$ cat src/rtl/vga_mem_arbiter_rr.sv
// rtl/vga_mem_arbiter_rr.sv - N-channel burst arbiter with read-return routing for the frame memory
module vga_mem_arbiter_rr #(
    parameter int NUM_CH    = 4,
    parameter int ADDR_W    = 19,
    parameter int DATA_W    = 32,
    parameter int MEM_LAT   = 2,
    parameter int MAX_BURST = 8
) (
    input  logic                     clk,
    input  logic                     rst_,
    input  logic                     enable,
    input  logic                     mode,
    input  logic [NUM_CH-1:0]        req_rts,
    input  logic [NUM_CH-1:0]        req_last,
    input  logic [NUM_CH-1:0]        req_we,
    input  logic [NUM_CH*ADDR_W-1:0] req_addr,
    input  logic [NUM_CH*DATA_W-1:0] req_wdata,
    output logic [NUM_CH-1:0]        arb_rtr,
    output logic [NUM_CH-1:0]        grant,
    output logic                     mem_en,
    output logic                     mem_we,
    output logic [ADDR_W-1:0]        mem_addr,
    output logic [DATA_W-1:0]        mem_wdata,
    input  logic [DATA_W-1:0]        mem_rdata,
    output logic [NUM_CH-1:0]        rsp_valid,
    output logic [DATA_W-1:0]        rsp_data
);
    localparam int IDX_W = (NUM_CH > 1) ? $clog2(NUM_CH) : 1;
    localparam int CNT_W = $clog2(MAX_BURST + 1);
    localparam int TAG_D = MEM_LAT + 1;

    typedef enum logic {ARB, BURST} state_t;

    state_t            state;
    logic [IDX_W-1:0]  rr_ptr;
    logic [IDX_W-1:0]  own_idx;
    logic [IDX_W-1:0]  win_idx;
    logic [IDX_W:0]    rr_cand;
    logic [CNT_W-1:0]  beat_cnt;
    logic [CNT_W-1:0]  beat_cnt_nxt;
    logic [TAG_D-1:0]  tag_vld;
    logic [IDX_W-1:0]  tag_idx [TAG_D];

    logic              own_rts;
    logic              own_last;
    logic              own_we;
    logic [ADDR_W-1:0] own_addr;
    logic [DATA_W-1:0] own_wdata;
    logic              beat_acc;
    logic              burst_end;

    // Owner's beat fields, selected by the one-hot grant
    always_comb begin
        own_addr  = '0;
        own_wdata = '0;
        for (int i = 0; i < NUM_CH; i++) begin
            if (grant[i]) begin
                own_addr  = req_addr[i*ADDR_W +: ADDR_W];
                own_wdata = req_wdata[i*DATA_W +: DATA_W];
            end
        end
    end

    assign own_rts      = |(req_rts & grant);
    assign own_last     = |(req_last & grant);
    assign own_we       = |(req_we & grant);
    assign arb_rtr      = (state == BURST && enable) ? grant : '0;
    assign beat_acc     = (state == BURST) && enable && own_rts;
    assign beat_cnt_nxt = beat_cnt + CNT_W'(1);
    assign burst_end    = own_last || (beat_cnt_nxt == CNT_W'(MAX_BURST));

    // Winner search; later loop iterations have higher priority
    always_comb begin
        win_idx = '0;
        rr_cand = '0;
        if (mode) begin
            for (int i = NUM_CH - 1; i >= 0; i--) begin
                if (req_rts[i]) begin
                    win_idx = IDX_W'(i);
                end
            end
        end else begin
            for (int k = NUM_CH; k >= 1; k--) begin
                rr_cand = {1'b0, rr_ptr} + (IDX_W+1)'(k);
                if (rr_cand >= (IDX_W+1)'(NUM_CH)) begin
                    rr_cand = rr_cand - (IDX_W+1)'(NUM_CH);
                end
                if (req_rts[rr_cand[IDX_W-1:0]]) begin
                    win_idx = rr_cand[IDX_W-1:0];
                end
            end
        end
    end

    always_ff @(posedge clk) begin
        if (!rst_) begin
            state     <= ARB;
            grant     <= '0;
            own_idx   <= '0;
            rr_ptr    <= IDX_W'(NUM_CH - 1);
            beat_cnt  <= '0;
            mem_en    <= 1'b0;
            mem_we    <= 1'b0;
            mem_addr  <= '0;
            mem_wdata <= '0;
        end else begin
            mem_en <= beat_acc;
            mem_we <= beat_acc & own_we;
            if (beat_acc) begin
                mem_addr  <= own_addr;
                mem_wdata <= own_wdata;
                beat_cnt  <= beat_cnt_nxt;
            end
            case (state)
                ARB: begin
                    if (enable && (|req_rts)) begin
                        grant    <= NUM_CH'(1) << win_idx;
                        own_idx  <= win_idx;
                        beat_cnt <= '0;
                        state    <= BURST;
                        if (!mode) begin
                            rr_ptr <= win_idx;
                        end
                    end
                end
                BURST: begin
                    // Disabled bursts freeze: no accept, no release
                    if (enable && (!own_rts || burst_end)) begin
                        grant <= '0;
                        state <= ARB;
                    end
                end
                default: begin
                    grant <= '0;
                    state <= ARB;
                end
            endcase
        end
    end

    // Tag pipeline aligned with memory latency; only read beats carry a valid tag
    always_ff @(posedge clk) begin
        if (!rst_) begin
            tag_vld   <= '0;
            rsp_valid <= '0;
            rsp_data  <= '0;
            for (int i = 0; i < TAG_D; i++) begin
                tag_idx[i] <= '0;
            end
        end else begin
            tag_vld    <= {tag_vld[TAG_D-2:0], beat_acc & ~own_we};
            tag_idx[0] <= own_idx;
            for (int i = 1; i < TAG_D; i++) begin
                tag_idx[i] <= tag_idx[i-1];
            end
            rsp_valid <= tag_vld[TAG_D-1] ? (NUM_CH'(1) << tag_idx[TAG_D-1]) : '0;
            if (tag_vld[TAG_D-1]) begin
                rsp_data <= mem_rdata;
            end
        end
    end
endmodule
$ cat config.mk
export PLATFORM = ihp-sg13g2
export DESIGN_NAME = vga_mem_arbiter_rr
export DESIGN_NICKNAME = d
export VERILOG_FILES = /design/src/rtl/vga_mem_arbiter_rr.sv
export SDC_FILE = /design/constraint.sdc
export NUM_CORES = 1
export LEC_CHECK = 0
export BUFFER_PORTS_ARGS = -buffer_cell sg13g2_buf_1
export CAP_MARGIN = 20
export CORE_MARGIN = 20
export CORE_UTILIZATION = 30
export CTS_CLUSTER_SIZE = 6
export DETAILED_ROUTE_END_ITERATION = 8
export GPL_TIMING_DRIVEN = 0
export PLACE_DENSITY_LB_ADDON = 0.15
export SYNTH_ARGS = -nofsm -noshare
export SYNTH_HDL_FRONTEND = slang
export SYNTH_SLANG_ARGS = --single-unit
$ cat constraint.sdc
create_clock -name clk -period 1.2 [get_ports clk]
set_clock_uncertainty 0.15 [all_clocks]
set_input_delay 0.18 -clock clk [delete_from_list [all_inputs] [get_ports clk]]
set_output_delay 0.18 -clock clk [all_outputs]
set_load 0.05 [all_outputs]
# After elaboration in Yosys (flattened, before gate mapping)
# Memories as Yosys holds them, arrays and structs flattened.
# Index checks and enable logic that the tools add are counted.
word_totals:
  reg_bits: 105
  ram_bits: 6
  inputBits: 252
  output_inout_bits: 97
  wordCells: 109
  memories: 1
mem_list:
  columns: ["name", "depth", "width", "read_ports", "rd_clocked_by_memory_dff", "wr", "line", "rtl"]
  rows:
  - ["tag_idx", 3, 2, 3, 0, 3, "42", "logic [IDX_W-1:0] tag_idx [TAG_D];"]
classes:
  n_addsub: 9
  n_lt_le_gt_ge: 8
  n_eq_ne: 3
  n_shift: 2
  muxes: 48
  bitwise: 11
  n_reduce_logical: 15
op_table:
  columns: ["operator", "n"]
  rows:
  - ["$mux 32", 4]
  - ["$mux 19", 4]
  - ["$mux 2", 20]
  - ["$mux 4", 6]
  - ["$reduce_or 4->1", 4]
  - ["$and 4x4->4", 3]
  - ["$ge 3x3->1 const B", 4]
  - ["$lt 2x3->1 const B", 4]
  - ["$bmux 1 s2", 4]
  - ["$mux 1", 8]
  - ["$pmux 4 s2", 1]
  - ["$shl 1x2->4 const A", 2]
  - ["$sub 2x1->2 const B", 4]
  - ["$add 2x2->3 const B", 2]
  - ["$reduce_and 2->1", 3]
  - ["$add 4x1->4 const B", 1]
  - ["$eq 4x4->1 const B", 1]
  - ["$logic_and 1x1->1", 4]
  - ["$add 2x1->3 const B", 1]
  - ["$add 2x3->3 const B", 1]
  - ["$not 1->1", 3]
  - ["$or 1x1->1", 3]
  - ["$reduce_and 3->1", 1]
  - ["$and 1x1->1", 2]
  - ["other kinds (5)", 6]

# Depth between registers and ports, before layout
# Gate-level depths: netlist of the first run.
depth:
  depth_word: 14
  mapped_depth: 8
  ltp_nobuf: 5

# Least setup slack after synthesis of the first run
# Ideal clock, no wire load.
synth_path:
  path_kind: "reg2out"
  startpoint: "register grant[3]"
  endpoint: "output port arb_rtr[3]"
  arrival_ps: 1007
  required_ps: 870
  slack_ps: -137
  path_stages_with_launch: 5
  path_buffers: 3
  path_cell_list: "dfrbpq_1 > buf_8 > buf_1 > buf_1 > and2_1"
synth_via:
  elab_chain_cells: 1
synth_lines:
  columns: ["item", "line", "rtl"]
  rows:
  - ["from (decl)", "19", "output logic [NUM_CH-1:0] grant,"]
  - ["from (signal assigned)", "117", "grant <= NUM_CH'(1) << win_idx;"]
  - ["$mux 4", "67", "assign arb_rtr = (state == BURST && enable) ? grant : '0;"]
  - ["to (decl)", "18", "output logic [NUM_CH-1:0] arb_rtr,"]
# Every way passes these cells.

# Worst setup path after layout of the first run
layout_path:
  startpoint: "register grant[2]"
  endpoint: "register grant[2]"
layout_via:
  elab_chain_cells: 7
  word_cells_on_any_way: 10
  cone_classes: "eq/ne: 1; bitwise: 2; reduce/logical: 7"
layout_lines:
  columns: ["item", "line", "rtl"]
  rows:
  - ["$and 4x4->4, on equally long branches", "64, 65", null]
  - ["$reduce_or 4->1, on equally long branches", "64, 65", null]
  - ["$logic_not 1->1 or $logic_or 1x1->1 (tied branches)", "128, 70", null]
  - ["$logic_or 1x1->1 *", "128", "if (enable && (!own_rts || burst_end)) begin"]
  - ["$logic_and 1x1->1 *", "128", null]
  - ["$ne 2x1->1 (no source line) *", null, null]
  - ["$reduce_and 2->1 (no source line) *", null, null]
# Mark *: on every way between the ends. The rest lies on a longest branch, timed or not.
# A chain may end at the register's enable or synchronous reset.

==> impl_metrics.py, run 1 <==
metrics = {
    "timing": {
        "setup_tns_ns": -6.87,
        "worst_slack_ns": -0.138,
        "rsz0062_at_grt": "yes",
        "maxSlewViolCount": 0,
        "fmaxAchievable_mhz": 747,
        "setup_violations": 66,
        "worst_pin_slew_ns": 0.279,
        "slew_headroom_pct": 88.9,
        "min_period_ns": 1.34,
        "timing.final.crit_share_pct": 112,
        "drv_fanout": 1,
        "hold_violations": 0,
    },
    "die": {
        "core_um2": 36300,
        "die_area_um2": 53900,
        "start_util_pct": 30.5,
        "die_h_um": 232,
        "rows": 50,
        "die_x_um": 232,
        "io_pins": 349,
        "taps": 0,
    },
    "routing": {
        "dr.pass1.iters": 4,
        "ant_nets": 0,
        "vias": 7210,
        "wl_metal4_mm": 1.33,
        "wl_per_cell_um": 31.0,
        "wl_metal2_mm": 22.0,
        "drt-initial-drc-count": 328,
        "route.detailed.drc": 0,
        "wl_metal3_mm": 18.4,
        "routed.top_layer": "Metal4",
        "viasPerCell": 5.36,
        "wl_mm": 41.8,
    },
    "grt": {
        "grt_pass1_wl_mm": 60.1,
        "antenna_found_initial": 0,
        "grtUsageTotal_pct": 10.1,
        "grt_max_degree": 17,
        "first_global_vias": 7553,
        "globalRouteOverflowTotal": 0,
    },
    "cts": {
        "clockRootBuffer": "buf_8",
        "cts_max_level": 4,
        "clock_latency_ns": 0.31,
        "cts_buffers": 17,
        "cts.sinks": 111,
        "cts.clk_slew.worst_paths_ns": 0.03,
        "cts_tree": "done",
        "cts.path.max_buffers": 2,
    },
    "setup_path": {
        "path_cells": "buf_2 -> a22oi_1 -> buf_1 -> buf_1 -> nand2_2 -> nand4_1 -> and2_2 -> mux2_1",
        "worst_path_largest_cell_delay_ns": 0.25,
        "setup.worst_path.start_class": "flip-flop",
        "cp.arrival_ns": 1.37,
        "slowest_stage": "dfrbpq_2",
        "worstSetupEndpointType": "flip-flop",
        "worstPathRequired_ns": 1.23,
        "crit_path_max_fanout": 5,
        "crit_type": "reg2reg",
        "cp_common_cell": "buf_1",
    },
    "min_path": {
        "holdCritPathClass": "in2reg",
    },
    "placed_design": {
        "dp_hpwl_mm": 32.7,
        "post-place-ws_ns": -0.634,
        "io_buffers": 346,
        "place.gp.congestion": 0.618,
        "place_area_um2": 14800,
    },
    "outcome": {
        "violations": "max-fanout violations, negative setup slack",
        "status": "finished, violations left",
    },
    "final_layout": {
        "layout_common_cells": "408 x buf_1, 111 x tiehi, 105 x dfrbpq_1",
        "multi_input_area_um2": 5270,
        "layout-drive-gt1-share_pct": 16.4,
        "n_antenna_cell": 0,
        "fill_cells": 2014,
        "layout_commonest_cell": "buf_1",
        "final-seq-area_um2": 5450,
        "layout.nets": 1585,
        "fin_util_pct": 54.8,
        "fin_area_um2": 19900,
        "area_growth_pct": 79.6,
    },
    "logic_synthesis": {
        "synth.distinct_cells": 25,
        "synth.top_cell.area_share_pct": 49.1,
        "yosys_warnings": 2,
        "ys_seq_elements": 111,
        "synth_area_per_cell_um2": 16.9,
        "synth_area_leaders": "dfrbpq_1 49%, a21oi_1 8.7%, a221oi_1 6.9%",
        "ys.flop_type": "dfrbpq_1",
        "ys_seq_area_share_pct": 49.1,
        "synth.cell_area_um2": 11100,
        "yosys.area.top_type": "dfrbpq_1",
        "syn_inst": 655,
    },
    "power_and_ir_drop": {
        "power_density_nw_per_um2": 491,
        "total_power_mw": 9.77,
        "peakVddDrop_uv": 11300,
        "p_leak_nw": 1210,
    },
    "run": {
        "max-cap-violations": 0,
    },
}
[synth_stat cells, drive strengths merged (5+ instances only)]
| cell type | count |
|---|---|
| a21oi | 106 |
| mux2 | 35 |
| a22oi | 6 |
| nor2 | 9 |
| nor3 | 59 |
| nand4 | 5 |
| buf | 68 |
| nor2b | 55 |
| inv | 7 |
| and2 | 55 |
| nand2 | 13 |
| a221oi | 53 |
| dfrbpq | 111 |
| o21ai | 61 |
[metal layers]
metal   global-route usage (%)  vias up
Metal5                       0        -
Metal4                   0.177        0
Metal3                    15.9      166
Metal2                    25.4     3315
Metal1                       -     3729
[metrics by stage]
| stage | hold slack, ns | instances |
|---|---|---|
| after floorplan | 0.0990 | 765 |
| after global placement | 0.0996 | 1111 |
| after detailed placement | 0.101 | 1169 |
| after CTS | 0.00268 | 1343 |
| after global routing | 0.0209 | 1346 |
| final | 0.0242 | 1346 |
[critical path: cells and delay by family, from the launching register on]
kind | cells | cell delay (ns)
AND/OR/NAND/NOR | 3 | 0.33
AO/OA/AOI/OAI | 1 | 0.08
multiplexers | 1 | 0.13
flip-flops | 1 | 0.25
buffers and inverters | 3 | 0.27
[logic make-up (layout without fill, tap and decap cells)]
family	count (synthesis)	in the layout	share of synthesized area, %
AO/OA/AOI/OAI	227	227	21.3
XOR/XNOR	4	4	0.524
buffers and inverters	75	656	6.86
flip-flops	111	111	49.1
multiplexers	35	35	5.73
other	1	111	0.0655
AND/OR/NAND/NOR	202	202	16.4
[path summary, 6_finish.rpt]
check / slack, ns / depth (start not counted) / start / end
max: -0.14 / 8 / grant[2] / grant[2]
min: 0.02 / 5 / req_wdata[64] / mem_wdata[0]
max reg2reg: -0.14 / 8 / grant[2] / grant[2]
min reg2reg: 0.10 / 1 / tag_vld[0] / tag_vld[1]
[state kept, by name (all words and copies together) (netlist names)]
name / cells
mem_wdata: 32
grant: 4
beat_cnt: 4
rsp_valid: 4
mem_en: 1
mem_addr: 19
tag_vld: 3
own_idx: 2
mem_we: 1
rsp_data: 32
rr_ptr: 2
state: 1
tag_idx: 6
[layout make-up]
cell class,instances,share of cell area [%]
plain buffers,63,5.90
clock buffers,31,4.28
clock inverters,1,0.0274
inverters,7,0.219
multi-input cells,468,26.5
flip-flops and latches,111,27.4
tie cells,111,4.05
repair buffers,554,31.7
[where the power goes]
group	switching, mW	internal [mW]
clock network	1.13	2.13
logic	0.645	0.758
registers	0.0252	5.08
[timing repair]
action,4_1_cts,5_1_grt
hold buffers,103,0
pin swaps,34,27
gates resized for setup,264,44
endpoints found under the hold margin,86,0
setup buffers,40,10
setup endpoints to repair,87,78
No activity file was read; power rests on OpenSTA's default activity.
==> inputs of run 2 (changes only) <==
--- a/config.mk
+++ b/config.mk
@@ -8,9 +8,10 @@
 export BUFFER_PORTS_ARGS = -buffer_cell sg13g2_buf_1
 export CAP_MARGIN = 20
 export CORE_MARGIN = 20
-export CORE_UTILIZATION = 30
+export CORE_UTILIZATION = 41
 export CTS_CLUSTER_SIZE = 6
 export DETAILED_ROUTE_END_ITERATION = 8
+export GPL_ROUTABILITY_DRIVEN = 0
 export GPL_TIMING_DRIVEN = 0
 export PLACE_DENSITY_LB_ADDON = 0.15
 export SYNTH_ARGS = -nofsm -noshare
==> run 2 against run 1 <==
Against the previous run: the flow still finishes with violations (max-fanout violations, negative setup slack); first-iteration DRC count up 47%; utilization up 19 points; critical path depth unchanged.
==> impl_metrics.py, run 2 (synthesis results as in run 1) <==
metrics = {
    "cts": {
        "clock_latency_ns": 0.31,
        "cts_max_level": 4,
        "cts.sinks": 111,
        "cts_buffers": 17,
        "cts.path.max_buffers": 2,
        "cts_tree": "done",
        "clockRootBuffer": "buf_8",
        "cts.clk_slew.worst_paths_ns": 0.03,
    },
    "timing": {
        "worst_slack_ns": -0.191,
        "worst_pin_slew_ns": 0.262,
        "maxSlewViolCount": 0,
        "rsz0062_at_grt": "yes",
        "fmaxAchievable_mhz": 719,
        "holdWs_ns": 0.0151,
        "hold_violations": 0,
        "drv_fanout": 1,
        "min_period_ns": 1.39,
        "slew_headroom_pct": 89.5,
        "setup_violations": 66,
        "timing.final.crit_share_pct": 116,
    },
    "grt": {
        "antenna_found_initial": 0,
        "top_usage_layer": "Metal2",
        "globalRouteOverflowTotal": 0,
        "first_global_vias": 7699,
        "use_metal3_pct": 19.6,
        "grt_use_metal4_pct": 0.560,
        "grt_max_degree": 17,
        "grt_pass1_wl_mm": 59.9,
        "grt_util_metal2_pct": 33.0,
        "grtUsageTotal_pct": 12.9,
    },
    "final_layout": {
        "layout_commonest_cell": "buf_1",
        "layout_common_cells": "422 x buf_1, 111 x tiehi, 106 x dfrbpq_1",
        "finalNonFillerCells": 1334,
        "layout.nets": 1573,
        "layout-drive-gt1-share_pct": 14.8,
        "fill_cells": 1123,
        "area_growth_pct": 74.6,
        "fin_util_pct": 74.2,
        "n_antenna_cell": 0,
        "reg_top3": "mem_wdata (32), rsp_data (32), mem_addr (19)",
    },
    "setup_path": {
        "setup.worst_path.start_class": "flip-flop",
        "slowest_stage": "dfrbpq_2",
        "cp_common_cell": "buf_1",
        "path_cells": "buf_8 -> buf_1 -> and2_1 -> a221oi_1 -> nand4_1 -> and2_2 -> buf_1 -> mux2_1",
        "rrSetupSlack_ns": -0.19,
        "crit_path_max_fanout": 4,
        "worstPathRequired_ns": 1.23,
        "cp.arrival_ns": 1.43,
        "worstSetupEndpointType": "flip-flop",
        "worst_path_largest_cell_delay_ns": 0.19,
        "crit_type": "reg2reg",
        "r2r-end": "grant[2]",
        "rr_startpoint": "grant[2]",
        "r2r_cells": 8,
    },
    "outcome": {
        "violations": "max-fanout violations, negative setup slack",
        "status": "finished, violations left",
    },
    "routing": {
        "wl_metal2_mm": 21.4,
        "ant_nets": 0,
        "drt-initial-drc-count": 483,
        "viasPerCell": 5.68,
        "wl_mm": 41.7,
        "wl_metal3_mm": 18.0,
        "wl_per_cell_um": 31.2,
        "route.detailed.drc": 0,
        "vias": 7583,
        "dr.pass1.iters": 5,
        "wl_metal4_mm": 2.26,
    },
    "power_and_ir_drop": {
        "peakVddDrop_uv": 6190,
        "p_leak_nw": 610,
        "power_density_nw_per_um2": 500,
        "total_power_mw": 9.66,
    },
    "die": {
        "rows": 42,
        "taps": 0,
        "die_area_um2": 41800,
        "die_h_um": 204,
        "io_pins": 349,
        "start_util_pct": 42.5,
        "core_um2": 26100,
        "die_x_um": 204,
    },
    "min_path": {
        "holdCritPathClass": "in2reg",
        "min_to": "mem_addr[0]",
        "hold-path-cell-count": 5,
        "hp-start": "req_addr[38]",
    },
    "run": {
        "max-cap-violations": 0,
    },
    "placed_design": {
        "dp_hpwl_mm": 29.9,
        "dp.cells": 1169,
        "io_buffers": 346,
    },
}
[run 2: changes by cell type in the layout (fill, tap and decap cells not counted), sizes merged]
cell	previous run	this run
buf	545	543
dlygate4sd3	103	93
[run 2: final cells by class]
class	count	area, um^2	area share, %
Multi-Input combinational cell	468	5250	27.2
Clock inverter	1	5.44	0.0281
Sequential cell	111	5450	28.2
Buffer	62	1090	5.65
Inverter	7	43.5	0.225
Timing Repair Buffer	543	5840	30.2
Tie cell	111	806	4.17
Clock buffer	31	851	4.40
[run 2: stage by stage]
step | setup slack (ns) | instance area, um^2 | setup TNS (ns)
5_1_grt | -0.249 | 19300 | -12.10
6_report | -0.191 | 19300 | -7.84
3_3_place_gp | -0.353 | 14400 | -6.36
3_5_place_dp | -0.514 | 14800 | -30.53
4_1_cts | -0.169 | 19200 | -7.31
2_1_floorplan | -0.000861 | 11900 | -0.000861
[run 2: layer usage]
metal	part of all wire (%)	vias up
Metal5	0.12	-
Metal2	51	3568
Metal4	5.4	4
Metal1	-	3713
Metal3	43	298
[run 2: timing repair]
action | CTS | global route
setup buffers | 37 | 12
setup endpoints to repair | 86 | 95
hold buffers | 93 | 0
pin swaps | 28 | 15
cloned | 0 | 0
gates resized for setup | 218 | 40
endpoints found under the hold margin | 86 | 0
[run 2: worst max-delay path by stage]
stage,startpoint,endpoint,slack (ns)
floorplan,grant[3],arb_rtr[3],-0.0009
global placement,grant[3],arb_rtr[3],-0.35
detailed placement,req_rts[0],mem_addr[12],-0.51
CTS,grant[2],arb_rtr[2],-0.17
global route,grant[1],mem_wdata[25],-0.25
finish,grant[2],grant[2],-0.19
[run 2: critical path, delay by kind of cell (launching register included)]
family          cells  cell delay [ns]
simple gates        3             0.44
buf+inv             3             0.26
flops               1             0.19
compound gates      1             0.11
mux                 1             0.13
[run 2: where the power goes]
part | internal, mW | switching (mW)
clock network | 2.13 | 1.09
logic | 0.683 | 0.652
registers | 5.08 | 0.0248
total | 7.89 | 1.77
==> inputs of run 3 (changes only) <==
--- a/config.mk
+++ b/config.mk
@@ -8,7 +8,7 @@
 export BUFFER_PORTS_ARGS = -buffer_cell sg13g2_buf_1
 export CAP_MARGIN = 20
 export CORE_MARGIN = 20
-export CORE_UTILIZATION = 41
+export CORE_UTILIZATION = 48
 export CTS_CLUSTER_SIZE = 6
 export DETAILED_ROUTE_END_ITERATION = 8
 export GPL_ROUTABILITY_DRIVEN = 0
==> run 3 against run 2 <==
Against the previous run: the run still ends with max-fanout violations, negative setup slack unresolved; setup slack improved by 0.0069 ns; critical path type unchanged; combinational power about the same; sequential share of layout area increased by 0.48 points.
==> impl_metrics.py, run 3 (synthesis results as in run 1) <==
metrics = {
    "outcome": {
        "status": "finished, violations left",
        "violations": "max-fanout violations, negative setup slack",
    },
    "final_layout": {
        "finalNonFillerCells": 1319,
        "n_antenna_cell": 0,
        "layout_commonest_cell": "buf_1",
        "layout-drive-gt1-share_pct": 14.2,
        "layout.nets": 1559,
        "fill_cells": 766,
        "fin_util_pct": 85.0,
        "reg_top3": "mem_wdata (32), rsp_data (32), mem_addr (19)",
        "layout_common_cells": "411 x buf_1, 111 x tiehi, 106 x dfrbpq_1",
        "area_growth_pct": 71.6,
    },
    "die": {
        "taps": 0,
        "rows": 39,
        "die_h_um": 192,
        "core_um2": 22400,
        "die_x_um": 192,
        "start_util_pct": 49.5,
        "io_pins": 349,
        "die_area_um2": 36800,
    },
    "min_path": {
        "holdCritPathClass": "in2reg",
        "hold-path-cell-count": 5,
    },
    "power_and_ir_drop": {
        "power_density_nw_per_um2": 509,
        "peakVddDrop_uv": 17600,
        "p_leak_nw": 412,
        "total_power_mw": 9.68,
    },
    "cts": {
        "clockRootBuffer": "buf_8",
        "cts_max_level": 4,
        "clock_latency_ns": 0.30,
        "cts.sinks": 111,
        "cts_buffers": 17,
        "cts_tree": "done",
        "cts.path.max_buffers": 2,
        "cts.clk_slew.worst_paths_ns": 0.03,
    },
    "run": {
        "max-cap-violations": 0,
    },
    "placed_design": {
        "io_buffers": 346,
        "dp_hpwl_mm": 29.2,
        "dp.cells": 1169,
    },
    "grt": {
        "grt_pass1_wl_mm": 58.0,
        "globalRouteOverflowTotal": 0,
        "grtUsageTotal_pct": 14.4,
        "grt_max_degree": 17,
        "first_global_vias": 7472,
        "antenna_found_initial": 0,
    },
    "timing": {
        "fmaxAchievable_mhz": 723,
        "worst_slack_ns": -0.184,
        "setup_tns_ns": -6.25,
        "hold_violations": 0,
        "maxSlewViolCount": 0,
        "slew_headroom_pct": 88.4,
        "timing.final.crit_share_pct": 115,
        "rsz0062_at_grt": "yes",
        "min_period_ns": 1.38,
        "setup_violations": 68,
        "worst_pin_slew_ns": 0.290,
        "drv_fanout": 1,
    },
    "routing": {
        "viasPerCell": 5.86,
        "drt-initial-drc-count": 586,
        "wl_metal3_mm": 18.0,
        "wl_metal4_mm": 3.39,
        "ant_nets": 0,
        "route.detailed.drc": 0,
        "dr.pass1.iters": 4,
        "wl_mm": 41.9,
        "wl_metal2_mm": 20.6,
        "vias": 7724,
        "wl_per_cell_um": 31.8,
    },
    "setup_path": {
        "crit_type": "reg2reg",
        "r2r_cells": 9,
        "worstSetupEndpointType": "flip-flop",
        "crit_cells": 9,
        "worst_path_largest_cell_delay_ns": 0.20,
        "critPathBufInv": 4,
        "slowest_stage": "dfrbpq_2",
        "crit_path_max_fanout": 4,
        "crit_family": "buffers and inverters",
        "path_cells": "buf_2 -> a22oi_1 -> buf_1 -> buf_1 -> buf_1 -> nand2_1 -> nand4_1 -> and2_2 -> mux2_1",
        "cp.arrival_ns": 1.41,
        "cp_common_cell": "buf_1",
        "setup.worst_path.start_class": "flip-flop",
        "worstPathRequired_ns": 1.23,
    },
}
run 3: changes by cell type in the layout (fill, tap and decap cells not counted), sizes merged:
| cell | delta |
|---|---|
| dlygate4sd3 | -6 |
| buf | -9 |
run 3: final cells by class:
type | count | area [um^2] | area share (%)
multi-input cells | 468 | 5190 | 27.3
flip-flops and latches | 111 | 5450 | 28.6
inverters | 7 | 43.5 | 0.229
repair buffers | 526 | 5560 | 29.2
clock inverters | 1 | 5.44 | 0.0286
plain buffers | 65 | 1120 | 5.92
tie cells | 111 | 806 | 4.24
clock buffers | 30 | 844 | 4.44
run 3: where the power goes:
group	switching (mW)	internal (mW)
clock network	1.10	2.12
registers	0.0269	5.08
logic	0.650	0.704
total	1.77	7.90
run 3: per-stage QoR:
stage | setup slack [ns] | instance area, um^2 | hold slack (ns)
after floorplan | -0.000861 | 11900 | 0.0990
after global placement | -0.355 | 14400 | 0.100
after detailed placement | -0.501 | 14800 | 0.104
after CTS | -0.165 | 18300 | 0.00136
after global routing | -0.225 | 19000 | 0.0109
final | -0.184 | 19000 | 0.0162
run 3: path summary, 6_finish.rpt:
kind	startpoint	endpoint	slack, ns
worst min-delay path	req_wdata[81]	mem_wdata[17]	0.02
worst max register to register	grant[1]	grant[2]	-0.18
worst max-delay path	grant[1]	grant[2]	-0.18
worst min register to register	tag_idx[0][1]	tag_idx[0][3]	0.11
run 3: metal layers:
metal	vias up	part of all wire [%]	track usage [%]
Metal1	3692	-	-
Metal2	3583	49	36.3
Metal3	443	43	21.9
Metal4	6	8.1	1.03
Metal5	-	0.017	0
run 3: worst min-delay path, cell delays in order:
cell and delay [ns]:
buf_1 0.05, nor2b_1 0.05, nor3_1 0.04, a21oi_1 0.05, a21oi_1 0.06
run 3: what timing repair did:
item / in CTS / in global routing
endpoints found under the hold margin: 82 / 0
gates resized for setup: 145 / 107
pin swaps: 7 / 45
setup buffers: 22 / 15
hold buffers: 87 / 0
endpoints found under the setup margin: 92 / 97
